### config.mk
export PLATFORM = asap7
export DESIGN_NAME = output_frame_streamer
export DESIGN_NICKNAME = d
export VERILOG_FILES = /design/src/rtl/output_frame_streamer.sv
export SDC_FILE = /design/constraint.sdc
export NUM_CORES = 1
export LEC_CHECK = 0
export BUFFER_PORTS_ARGS = -buffer_cell BUFx2_ASAP7_75t_R
export CORE_MARGIN = 1.5
export CORE_UTILIZATION = 45
export CORNER = TC
export DETAILED_ROUTE_END_ITERATION = 7
export PLACE_DENSITY = 0.65
export SLEW_MARGIN = 0
export SYNTH_ARGS = -nofsm -noshare
export SYNTH_HDL_FRONTEND = slang
export SYNTH_SLANG_ARGS = --single-unit
### constraint.sdc
# times in ps, capacitances in fF
create_clock -name clk -period 660 [get_ports clk]
set_clock_uncertainty 20 [all_clocks]
set_input_delay 198 -clock clk [delete_from_list [all_inputs] [get_ports clk]]
set_output_delay 198 -clock clk [all_outputs]
set_load 5 [all_outputs]
### src/rtl/output_frame_streamer.sv
// Streams a finished frame out of the NPU output RAM as one pixel per cycle over valid/ready.
// A one-word prefetch buffer sits behind an 8-pixel shift register to hide the RAM read latency.
module output_frame_streamer #(
   parameter int WIDTH       = 640,
   parameter int HEIGHT      = 480,
   parameter bit BORDER_ZERO = 1'b1,
   parameter bit REPEAT      = 1'b0
) (
   input  logic        clk,
   input  logic        reset,
   input  logic        output_ready,
   input  logic [63:0] ram_data,
   output logic [15:0] ram_address,
   output logic [7:0]  pix_data,
   output logic        pix_valid,
   input  logic        pix_ready,
   output logic        pix_eol,
   output logic        pix_last,
   output logic        frame_done
);

   localparam logic [15:0] LAST_WORD = 16'(WIDTH * HEIGHT / 8 - 1);
   localparam logic [9:0]  LAST_COL  = 10'(WIDTH - 1);
   localparam logic [8:0]  LAST_ROW  = 9'(HEIGHT - 1);

   typedef enum logic [1:0] {
      IDLE,
      PRIME,
      STREAM,
      DONE
   } state_t;

   state_t state, state_next;

   logic        prime_phase;
   logic [63:0] sh_data;
   logic [63:0] pf_data;
   logic        sh_valid;
   logic        pf_valid;
   logic [2:0]  byte_idx;
   logic [1:0]  rd_pipe;
   logic [9:0]  col;
   logic [8:0]  row;

   logic        xfer;
   logic        at_eol;
   logic        at_last;
   logic        abort;
   logic        prime_load;
   logic        consume_pf;
   logic        frame_end;
   logic        rd_issue;
   logic        addr_load;
   logic [15:0] addr_next;
   logic        border;

   always_ff @(posedge clk or negedge reset) begin
      if (!reset) begin
         state <= IDLE;
      end else begin
         state <= state_next;
      end
   end

   // Dropping output_ready anywhere outside IDLE flushes everything; this is also how DONE exits.
   always_comb begin
      state_next = state;
      xfer       = sh_valid & pix_ready;
      at_eol     = (col == LAST_COL);
      at_last    = at_eol && (row == LAST_ROW);
      abort      = 1'b0;
      prime_load = 1'b0;
      consume_pf = 1'b0;
      frame_end  = 1'b0;
      rd_issue   = 1'b0;
      addr_load  = 1'b0;
      addr_next  = ram_address;

      case (state)
         IDLE: begin
            if (output_ready) begin
               addr_load  = 1'b1;
               addr_next  = 16'd0;
               state_next = PRIME;
            end
         end
         PRIME: begin
            if (!output_ready) begin
               abort      = 1'b1;
               state_next = IDLE;
            end else if (!prime_phase) begin
               rd_issue  = 1'b1;
               addr_load = 1'b1;
               addr_next = 16'd1;
            end else begin
               prime_load = 1'b1;
               state_next = STREAM;
            end
         end
         STREAM: begin
            if (!output_ready) begin
               abort      = 1'b1;
               state_next = IDLE;
            end else begin
               frame_end = xfer && at_last;
               if (frame_end && !REPEAT) begin
                  state_next = DONE;
               end else if (pf_valid && (!sh_valid || (xfer && byte_idx == 3'd7))) begin
                  consume_pf = 1'b1;
               end
               // Each consumed prefetch word triggers exactly one new read, so one read is in flight at most.
               if (consume_pf) begin
                  if (ram_address == LAST_WORD) begin
                     if (REPEAT) begin
                        rd_issue  = 1'b1;
                        addr_load = 1'b1;
                        addr_next = 16'd0;
                     end
                  end else begin
                     rd_issue  = 1'b1;
                     addr_load = 1'b1;
                     addr_next = ram_address + 16'd1;
                  end
               end
            end
         end
         DONE: begin
            if (!output_ready) begin
               abort      = 1'b1;
               state_next = IDLE;
            end
         end
         default: begin
            state_next = IDLE;
         end
      endcase
   end

   always_ff @(posedge clk or negedge reset) begin
      if (!reset) begin
         ram_address <= 16'd0;
         prime_phase <= 1'b0;
         sh_data     <= 64'd0;
         pf_data     <= 64'd0;
         sh_valid    <= 1'b0;
         pf_valid    <= 1'b0;
         byte_idx    <= 3'd0;
         rd_pipe     <= 2'b00;
         col         <= 10'd0;
         row         <= 9'd0;
         frame_done  <= 1'b0;
      end else if (abort) begin
         ram_address <= 16'd0;
         prime_phase <= 1'b0;
         sh_valid    <= 1'b0;
         pf_valid    <= 1'b0;
         byte_idx    <= 3'd0;
         rd_pipe     <= 2'b00;
         col         <= 10'd0;
         row         <= 9'd0;
         frame_done  <= 1'b0;
      end else begin
         rd_pipe     <= {rd_pipe[0], rd_issue};
         frame_done  <= frame_end;
         prime_phase <= (state == PRIME) && !prime_phase;

         if (addr_load) begin
            ram_address <= addr_next;
         end

         // The byte-7 transfer and the refill from prefetch share an edge, so consecutive words have no bubble.
         if (prime_load) begin
            sh_data  <= ram_data;
            sh_valid <= 1'b1;
            byte_idx <= 3'd0;
         end else if (consume_pf) begin
            sh_data  <= pf_data;
            sh_valid <= 1'b1;
            byte_idx <= 3'd0;
         end else if (xfer) begin
            if (byte_idx == 3'd7) begin
               sh_valid <= 1'b0;
            end else begin
               byte_idx <= byte_idx + 3'd1;
            end
         end

         if (rd_pipe[1]) begin
            pf_data  <= ram_data;
            pf_valid <= 1'b1;
         end else if (consume_pf) begin
            pf_valid <= 1'b0;
         end

         if (xfer) begin
            if (at_eol) begin
               col <= 10'd0;
               row <= at_last ? 9'd0 : row + 9'd1;
            end else begin
               col <= col + 10'd1;
            end
         end
      end
   end

   always_comb begin
      border    = BORDER_ZERO && (row == 9'd0 || row == LAST_ROW || col == 10'd0 || col == LAST_COL);
      pix_data  = border ? 8'h00 : sh_data[{byte_idx, 3'b000} +: 8];
      pix_valid = sh_valid;
      pix_eol   = sh_valid & at_eol;
      pix_last  = sh_valid & at_last;
   end

endmodule

* Yosys cells after proc, flatten, opt, wreduce, memory -nomap -nowiden
Cells that the tools add are included.
Storage, ports and cells: register bits after elaboration 174, logic and storage cells 132, output and inout port bits 28, input bits 68
Cells by class: multiplexer cells 63, reduce and logical (&&, ||, !) cells 30, $add $sub $neg 4, eq/ne operators 18, bitwise gates (word level) 4, shifts and indexed selects 1
Operator list (count):
- 16-bit two-way mux | 8
- 64-bit two-way mux | 2
- 64-bit by 7-bit variable part select with 8-bit output | 1
- 16-bit one-hot mux with 3 select lines | 1
- 9-bit two-way mux | 4
- 10-bit two-way mux | 3
- 1-bit two-way mux | 29
- 3-bit != test (second input constant) | 8
- 16-bit by 1-bit adder with 16-bit output (second input constant) | 1
- 16-bit == test (second input constant) | 1
- 3-bit two-way mux | 5
- 2-bit two-way mux | 7
- 4-bit nonzero test | 3
- 10-bit by 1-bit adder with 10-bit output (second input constant) | 1
- 10-bit == test (second input constant) | 1
- 10-bit zero test | 1
- 2-bit AND reduction | 5
- 9-bit by 1-bit adder with 9-bit output (second input constant) | 1
- 9-bit == test (second input constant) | 1
- 9-bit zero test | 1
- 8-bit two-way mux | 1
- 2-bit one-hot mux with 4 select lines | 1
- 8-bit AND reduction | 1
- 2-bit nonzero test | 4
- other kinds (17) | 29

* Longest topological paths before layout
Gate-level depths: netlist of the first run.
word-level depth 13, mapped depth 9, depth with buffers taken out 6

* Worst setup path after synthesis of the first run
No wires, ideal clock.
path kind input to register, start input port output_ready, end register ram_address[9], required time 617.7 ps, stages 8, arrival time 440.6 ps, library setup time 22.3 ps, buffers on the path 2, setup slack 177.1 ps, path through BUFx2 > INVx1 > OR3x1 > OR4x1 > OA211x2 > OAI21x1 > BUFx2 > AO221x1
Between the ends: cells in the longest elaborated chain, start to end 4, elaborated cells between the ends (all ways) 16, classes of those cells eq/ne (6); mux (7); reduce/logical (3)
RTL lines:
- start: declaration | line 11 | input logic output_ready,
- 1-bit two-way mux, on equally long branches
- 1-bit one-hot mux with 3 select lines / 1-bit two-way mux (equally long branches)
- 2-bit nonzero test (no line) (tied with other cells)
- 8-bit AND reduction (no line)
- end signal: assignment | line 168 | ram_address <= addr_next;
- end: declaration | line 13 | output logic [15:0] ram_address,
Several ways; a longest one is shown, not always the timed one. A chain may end at the register's enable or synchronous reset.

* Final worst setup path of the first run
start register row[0], end output port pix_data[4]
Between the ends: cells in the longest elaborated chain, start to end 5, elaborated cells between the ends (all ways) 6, classes of those cells eq/ne (1); mux (1); reduce/logical (4)
RTL lines:
- start: declaration | line 43 | logic [8:0] row;
- start signal: assignment | line 198 | row <= at_last ? 9'd0 : row + 9'd1;
- 9-bit == test / 9-bit zero test (equally long branches) | line 207 | border = BORDER_ZERO && (row == 9'd0 || row == LAST_ROW || col == 10'd0 || col == LAST_COL);
- 1-bit logical OR * (3 in series) | line 207
- 8-bit two-way mux * | line 208 | pix_data = border ? 8'h00 : sh_data[{byte_idx, 3'b000} +: 8];
- end: declaration | line 14 | output logic [7:0] pix_data,
Mark *: on every way between the ends. The rest lies on a longest branch, timed or not.

==> results of run 1 <==
## synthesized netlist by cell type (11+ instances only)
cell,instances,share of area
OAI21x1,11,0.0096
OR3x1,40,0.026
NAND2x1,112,0.073
BUFx2,53,0.029
AND2x2,13,0.0085
AOI21x1,67,0.058
NOR2x1,82,0.054
INVx1,65,0.021
AND3x1,33,0.022
AO21x1,72,0.047
DFFASRHQNx1,174,0.49
OR2x2,12,0.0078
OA211x2,99,0.086
AND4x1,11,0.0084
## routing by layer
metal	wire (um)	track usage	vias up
M3	1310	0.152	457
M6	0	0	0
M7	0	0	-
M5	93	0.0225	0
M4	210	0.0207	71
M1	-	-	3435
M2	1110	0.201	5271
## registers in the layout, summed over array words and instances (netlist names)
signal and cells:
col 10, row 9, byte_idx 3, state 2, sh_data 64, prime_phase 1
frame_done 1, pix_valid 1, rd_pipe 2, ram_address 16, pf_data 64, pf_valid 1
## critical path: stages (launching register included)
cell and delay (ps):
DFFASRHQNx1 85, OR5x1 56, OR5x1 66, AND3x1 46, AND3x1 29, BUFx2 29
## layout make-up
cell class	instances	area, sq um	share of cell area
clock inverters	11	1.21	0.00789
tie cells	174	7.61	0.0497
clock buffers	21	4.02	0.0263
repair buffers	104	8.11	0.0529
multi-input cells	601	59.9	0.390
inverters	65	2.84	0.0185
flip-flops and latches	174	66.0	0.430
well taps	126	3.67	0.0240
## how the worst min path moves through the flow
stage | endpoint | slack, ps | cells after the start | start
floorplan | rd_pipe[1] | 33 | 1 | rd_pipe[0]
global placement | rd_pipe[1] | 34 | 1 | rd_pipe[0]
detailed placement | rd_pipe[1] | 34 | 1 | rd_pipe[0]
CTS | rd_pipe[1] | 33 | 1 | rd_pipe[0]
global route | rd_pipe[1] | 35 | 1 | rd_pipe[0]
finish | rd_pipe[1] | 33 | 1 | rd_pipe[0]
## stage by stage
stage                     instances   util  power [mW]  hold slack (ps)  setup slack [ps]
after floorplan                1078      -       0.722             33.0               177
final                          1276  0.523        1.04             33.0              40.6
after CTS                      1276  0.523        1.04             33.4              36.7
after detailed placement       1244  0.505       0.776             34.1              94.3
after global placement         1244  0.505       0.773             33.7              98.5
after global routing           1276  0.523        1.07             34.8              23.5
## logic make-up after synthesis
family / synth area share
and+or+nand+nor: 0.213
buffers and inverters: 0.0599
DFF: 0.493
AOI/OAI and AO/OA: 0.231
xor gates and xnor gates: 0.00359
other: 0.000327
## power by group
group | internal [mW] | switching [mW]
Combinational | 0.135 | 0.130
Clock | 0.136 | 0.132
Sequential | 0.418 | 0.0864
==> flow_metrics.tcl, run 1 <==
set metrics [dict create \
    power_leakage_nw 105 \
    dieHeight_um 20.2 \
    drt_iter0_drcs 342 \
    setup.worst_path.start "row[0]" \
    cap_viol_max_count 0 \
    grt_pass1_vias 8101 \
    hold_violations 0 \
    place_area_sq_um 148 \
    power.ir.vdd_worst_v 0.00270 \
    cts_max_level 4 \
    grt-ovfl-total 0 \
    period_utilization_post_route 0.938 \
    first_pass_iters 4 \
    clockRootBuffer "BUFx4" \
    initial_core_util 0.457 \
    finalSetupViolations 0 \
    synth_async_sr_flop_share 1.00 \
    io_pins 96 \
    tritoncts "done" \
    rows 63 \
    finalWeightedCongestion 0.545 \
    yosys_warnings 1 \
    wirelength_mm 2.73 \
    chipWidth_um 20.2 \
    layout-drive-gt1-share 0.239 \
    nets 1205 \
    grt_max_degree 128 \
    synth.cell_area_sq_um 134 \
    rr_worst_depth 7 \
    hold_class "reg2reg" \
    grt_first_pass_wirelength_mm 4.30 \
    crit_path_start_kind "register" \
    detailedPlacementHpwl_mm 1.84 \
    setup_total_negative_slack_ps 0 \
    routed_wire_length_per_instance_um 2.14 \
    fillCellCount 1633 \
    grt_setup_unrepaired "false" \
    slew_viol_final 0 \
    post_cts_hold_buffer_count 0 \
    postCtsSetupRepairBufs 0 \
    rr_endpoint "sh_data[44]" \
    worst-setup-path-type "reg2out" \
    critPathRequiredTime_ps 442 \
    via_per_inst 7.24 \
    postSynth.topFlopCell "DFFASRHQNx1" \
    tritoncts.num_buffers 17 \
    postSynthRegisterBits 174 \
    critical_path.max_fanout 8 \
    clk-insertion-delay-late_ps 87 \
    crit_path_end_kind "output pin" \
    grt.total_usage 0.0806 \
    power_density_nw_per_um2 6770 \
    die_area_sq_um 410 \
    num_vias 9234 \
    cp.arrival_ps 401 \
    crit_reg_reg_startpoint "row[0]" \
    synthToLayoutAreaGrowth_pct 14.5 \
    antenna_cells_inserted 0 \
    slew_headroom 0.168 \
    post_synth_inst_count 905 \
    antenna_violating_nets_post_route 0 \
    ctsLongestPathBuffers 2 \
    syn_avg_cell_area_sq_um 0.148 \
    post_cts_resize_count 0 \
    core_sq_um 293 \
    outcome "complete, no violations" \
    cts.sinks 174 \
    timing.final.crit_period_ps 619 \
    timing.critical_path.to "pix_data[4]" \
    max_freq_mhz 1610 \
    final_cell_mix "174 x DFFASRHQNx1, 174 x TIEHIx1, 112 x NAND2x1, 99 x OA211x2, 95 x BUFx2" \
    post_detailed_route_drc_marker_count 0 \
    post-route-cell-area_sq_um 153 \
    yosys.cell_types.count 28 \
    timing_worst_slew_pin_value_ps 266 \
    synth-seq-area-share 0.493 \
    reg2reg_setup_slack_ps 176 \
    port-buffer-count 95 \
    cts.reportedPaths.clkPinSlew_ps 17 \
]
(Power assumes the default switching activity.)
==> inputs of run 2 (changes only) <==
--- a/config.mk
+++ b/config.mk
@@ -11,6 +11,7 @@
 export CORNER = TC
 export DETAILED_ROUTE_END_ITERATION = 7
 export PLACE_DENSITY = 0.65
+export REMOVE_ABC_BUFFERS = 1
 export SLEW_MARGIN = 0
 export SYNTH_ARGS = -nofsm -noshare
 export SYNTH_HDL_FRONTEND = slang
==> run 2 against run 1 <==
Setup slack worse by 17 ps. Combinational power fell by 2%. Via count barely moved. Die area stayed put. Cell count increased by 0.39%. Count of clock-buffer cells in the layout decreased by 3. Maximum frequency down 2.6%. Hold slack improved by 0.30 ps.
==> flow_metrics.tcl, run 2 (synthesis results as in run 1) <==
set metrics [dict create \
    tritoncts.num_buffers 17 \
    clk-insertion-delay-late_ps 87 \
    hold_depth 1 \
    worst-setup-path-type "reg2out" \
    wirelength_mm 2.66 \
    grt_setup_unrepaired "false" \
    ctsLongestPathBuffers 2 \
    first_pass_iters 4 \
    crit_path_start_kind "register" \
    p_int_uw 679 \
    power_leakage_nw 106 \
    timing.final.crit_period_ps 636 \
    io_pins 96 \
    critPathRequiredTime_ps 442 \
    reg2reg_setup_slack_ps 184 \
    setup_slack_ps 24.0 \
    grt.total_usage 0.0793 \
    p_switching_uw 343 \
    die_area_sq_um 410 \
    grt_pass1_vias 8317 \
    critical_path.max_fanout 8 \
    sw_frac_of_total 0.336 \
    hold_class "reg2reg" \
    cts_max_level 4 \
    layout-drive-gt1-share 0.243 \
    chipWidth_um 20.2 \
    crit_reg_reg_startpoint "row[0]" \
    dp_worst_setup_slack_ps 119 \
    place_area_sq_um 148 \
    num_vias 9229 \
    power_density_nw_per_um2 6640 \
    slew_viol_final 0 \
    post_detailed_route_drc_marker_count 0 \
    postCtsSetupRepairBufs 0 \
    cap_viol_max_count 0 \
    share_clk_of_total_power 0.255 \
    tritoncts "done" \
    post_cts_hold_buffer_count 0 \
    rr_worst_depth 7 \
    core_sq_um 293 \
    antenna_cells_inserted 0 \
    grt_first_pass_wirelength_mm 4.25 \
    timing_worst_slew_pin_value_ps 197 \
    drt_iter0_drcs 221 \
    detailedPlacementHpwl_mm 1.76 \
    power_mw 1.02 \
    rr_endpoint "sh_data[16]" \
    fillCellCount 1549 \
    cp.arrival_ps 418 \
    via_per_inst 7.20 \
    dieHeight_um 20.2 \
    routed_wire_length_per_instance_um 2.08 \
    fin_cells 1281 \
    power.sequential.fraction 0.489 \
    finalSetupViolations 0 \
    dpl.cell_count 1249 \
    nets 1210 \
    outcome "complete, no violations" \
    synthToLayoutAreaGrowth_pct 15.0 \
    post_cts_resize_count 0 \
    power.ir.vdd_worst_v 0.00232 \
    cts.reportedPaths.clkPinSlew_ps 19 \
    crit_path_end_kind "output pin" \
    combPwrFrac 0.256 \
    largest_registers "pf_data x64, sh_data x64, ram_address x16" \
    worstHoldEndpoint "rd_pipe[1]" \
    hold_violations 0 \
    initial_core_util 0.457 \
    port-buffer-count 95 \
    rows 63 \
    final_cell_mix "174 x DFFASRHQNx1, 174 x TIEHIx1, 112 x NAND2x1, 99 x OA211x2, 94 x BUFx2" \
    max_freq_mhz 1570 \
    grt-ovfl-total 0 \
    finalWeightedCongestion 0.538 \
    source_of_the_worst_hold_timing_path "rd_pipe[0]" \
    period_utilization_post_route 0.964 \
    slew_headroom 0.384 \
    post-route-cell-area_sq_um 154 \
    grt_max_degree 82 \
    clockRootBuffer "BUFx4" \
    cts.sinks 174 \
    antenna_violating_nets_post_route 0 \
]
run 2: through the flow:
| step | util | hold slack (ps) | TNS (ps) |
|---|---|---|---|
| detailed placement | 0.507 | 33.9 | 0 |
| global route | 0.525 | 36.2 | 0 |
| finish | 0.525 | 33.3 | 0 |
| floorplan | - | 33.0 | -23084 |
| global placement | 0.507 | 33.9 | 0 |
| CTS | 0.525 | 33.3 | 0 |
run 2: final cells by class:
class	instances	area [sq um]	share of cell area
sequential	174	66.0	0.428
multi-input combinational	601	59.9	0.389
timing repair buffer	109	8.49	0.0551
tie	174	7.61	0.0494
tap	126	3.67	0.0239
clock buffer	18	3.57	0.0232
inverter	65	2.84	0.0185
clock inverter	14	1.94	0.0126
run 2: layer usage:
metal	wire length (um)	track usage	up-vias
M1	-	-	3445
M2	1080	0.193	5255
M3	1290	0.156	464
M4	223	0.0218	65
M5	62	0.0176	0
M6	0	0	0
M7	0	0	-
run 2: how the worst max path moves through the flow:
stage / start / to / depth (start not counted)
2_1_floorplan: output_ready / sh_data[0] / 4
5_1_grt: row[0] / pix_data[2] / 5
6_report: row[0] / pix_data[3] / 5
4_1_cts: row[0] / pix_data[7] / 5
3_5_place_dp: row[0] / pix_data[7] / 5
3_3_place_gp: row[0] / pix_data[7] / 5
run 2: critical path, stage by stage (launching register included):
cell and delay, ps:
DFFASRHQNx1 86, OR5x1 56, OR5x1 64, AND3x1 58, AND3x1 32, BUFx2 28
run 2: power by group through the flow:
| stage | clock, mW | sequential [mW] | combinational (mW) |
|---|---|---|---|
| global placement | 0 | 0.507 | 0.259 |
| floorplan | 0 | 0.502 | 0.217 |
| finish | 0.261 | 0.500 | 0.261 |
| detailed placement | 0 | 0.508 | 0.262 |
| global route | 0.274 | 0.507 | 0.277 |
| CTS | 0.265 | 0.501 | 0.262 |
==> inputs of run 3 (changes only) <==
==> constraint.sdc (replaced) <==
# times in ps, capacitances in fF
create_clock -name clk -period 660 [get_ports clk]
set_clock_uncertainty 20 [all_clocks]
set_input_delay 33 -clock clk [delete_from_list [all_inputs] [get_ports clk]]
set_output_delay 33 -clock clk [all_outputs]
set_load 5 [all_outputs]
==> run 3 against run 2 <==
Core utilization is 7.1 points higher. Maximum frequency is 21% higher. Hold slack worse by 25 ps. First-iteration DRC count is 35% higher. Critical path type is now reg2reg. Largest power group unchanged.
==> flow_metrics.tcl, run 3 (synthesis results as in run 1) <==
set metrics [dict create \
    rr_worst_depth 6 \
    detailedPlacementHpwl_mm 1.67 \
    path_common_cell "OR5x1" \
    wl_m3_mm 1.41 \
    post_cts_hold_buffer_count 256 \
    period_utilization_post_route 0.799 \
    worst-setup-path-type "reg2reg" \
    wirelength_mm 2.81 \
    grt.total_usage 0.0839 \
    outcome "complete, no violations" \
    grt-ovfl-total 0 \
    source_of_the_worst_hold_timing_path "ram_data[24]" \
    grt_first_pass_wirelength_mm 4.58 \
    max_freq_mhz 1900 \
    slew_viol_final 0 \
    cap_viol_max_count 0 \
    postLayoutCoreUtil 0.597 \
    cp.arrival_ps 569 \
    wl_m4_um 245 \
    routed_wire_length_per_instance_um 1.82 \
    chipWidth_um 20.2 \
    hold_depth 5 \
    first_pass_iters 4 \
    grt_pass1_vias 9941 \
    tritoncts.num_buffers 17 \
    nets 1471 \
    clockRootBuffer "BUFx4" \
    num_vias 10400 \
    timing.final.crit_period_ps 527 \
    post_detailed_route_drc_marker_count 0 \
    finalSetupViolations 0 \
    initial_core_util 0.457 \
    core_sq_um 293 \
    critPathRequiredTime_ps 702 \
    antenna_cells_inserted 0 \
    slew_headroom 0.102 \
    finalWeightedCongestion 0.542 \
    critical_path.max_fanout 66 \
    via_per_inst 6.73 \
    crit_path_start_kind "register" \
    timing_worst_slew_pin_value_ps 287 \
    hold_violations 0 \
    final_cell_mix "360 x BUFx2, 174 x DFFASRHQNx1, 174 x TIEHIx1, 112 x NAND2x1, 99 x OA211x2" \
    power_mw 1.09 \
    grt_setup_unrepaired "false" \
    hold_class "in2reg" \
    crit_reg_reg_startpoint "row[0]" \
    crit_path_end_kind "register" \
    tritoncts "done" \
    clk-insertion-delay-late_ps 88 \
    rows 63 \
    drt_iter0_drcs 299 \
    worstHoldEndpoint "pf_data[24]" \
    reg2reg_setup_slack_ps 133 \
    cts_max_level 4 \
    port-buffer-count 95 \
    layout-drive-gt1-share 0.383 \
    ctsLongestPathBuffers 2 \
    cts.sinks 174 \
    antenna_violating_nets_post_route 0 \
    layout_commonest_cell "BUFx2" \
    power_density_nw_per_um2 6260 \
    power_leakage_nw 124 \
    cpMaxStageDelayCell "OA211x2" \
    dieHeight_um 20.2 \
    largest_registers "pf_data x64, sh_data x64, ram_address x16" \
    crit_path_max_incr_delay_ps 92 \
    postCtsSetupRepairBufs 0 \
    setup_total_negative_slack_ps 0 \
    m2Wirelength_mm 1.08 \
    power.ir.vdd_worst_v 0.00282 \
    io_pins 96 \
    synthToLayoutAreaGrowth_pct 30.6 \
    cts.reportedPaths.clkPinSlew_ps 19 \
    die_area_sq_um 410 \
    grt_max_degree 127 \
    critical_path.cell_chain "OR5x1, OR5x1, OR3x1, AO32x2, OA211x2, AOI21x1" \
    rr_endpoint "sh_data[38]" \
]
==> run 3: cell type report <==
class,count,area (sq um)
clock buffers,17,3.37
clock inverters,15,3.94
fillers,1572,118
inverters,65,2.84
multi-input cells,601,59.9
flip-flops and latches,174,66.0
well taps,126,3.67
tie cells,174,7.61
repair buffers,370,27.5
==> run 3: through the flow <==
step	worst slack (ps)	cell area, sq um	hold slack, ps	cells
2_1_floorplan	-159	136	-8.16	1014
3_3_place_gp	160	148	33.5	1243
3_5_place_dp	155	148	33.5	1243
4_1_cts	153	174	-30.4	1531
5_1_grt	133	175	2.27	1542
6_report	133	175	8.74	1542
==> run 3: how the worst max path moves through the flow <==
stage,from,endpoint,slack [ps],cells after the start
2_1_floorplan,state[0],sh_data[0],-159,5
3_3_place_gp,row[0],sh_data[60],160,6
6_report,row[0],sh_data[38],133,6
4_1_cts,row[0],sh_data[54],153,6
5_1_grt,row[0],sh_data[54],133,6
3_5_place_dp,row[0],sh_data[60],155,6
==> run 3: worst max-delay path: cells and delay by family, from the launching register on <==
| family | cells | cell delay [ps] |
|---|---|---|
| AO/OA/AOI/OAI | 3 | 192 |
| flip-flops | 1 | 84 |
| AND/OR/NAND/NOR | 3 | 163 |
==> run 3: per-layer routing <==
| metal | part of all wire | track usage | up-vias |
|---|---|---|---|
| M4 | 0.087 | 0.0233 | 60 |
| M6 | 0 | 0 | 0 |
| M3 | 0.50 | 0.175 | 547 |
| M2 | 0.38 | 0.191 | 5801 |
| M1 | - | - | 3967 |
| M5 | 0.026 | 0.0197 | 0 |
| M7 | 0 | 0 | - |
==> run 3: report_power, final <==
group | leakage [nW] | switching (mW) | internal, mW
Combinational | 86.5 | 0.141 | 0.181
Sequential | 29.7 | 0.0830 | 0.417
Clock | 7.59 | 0.148 | 0.125
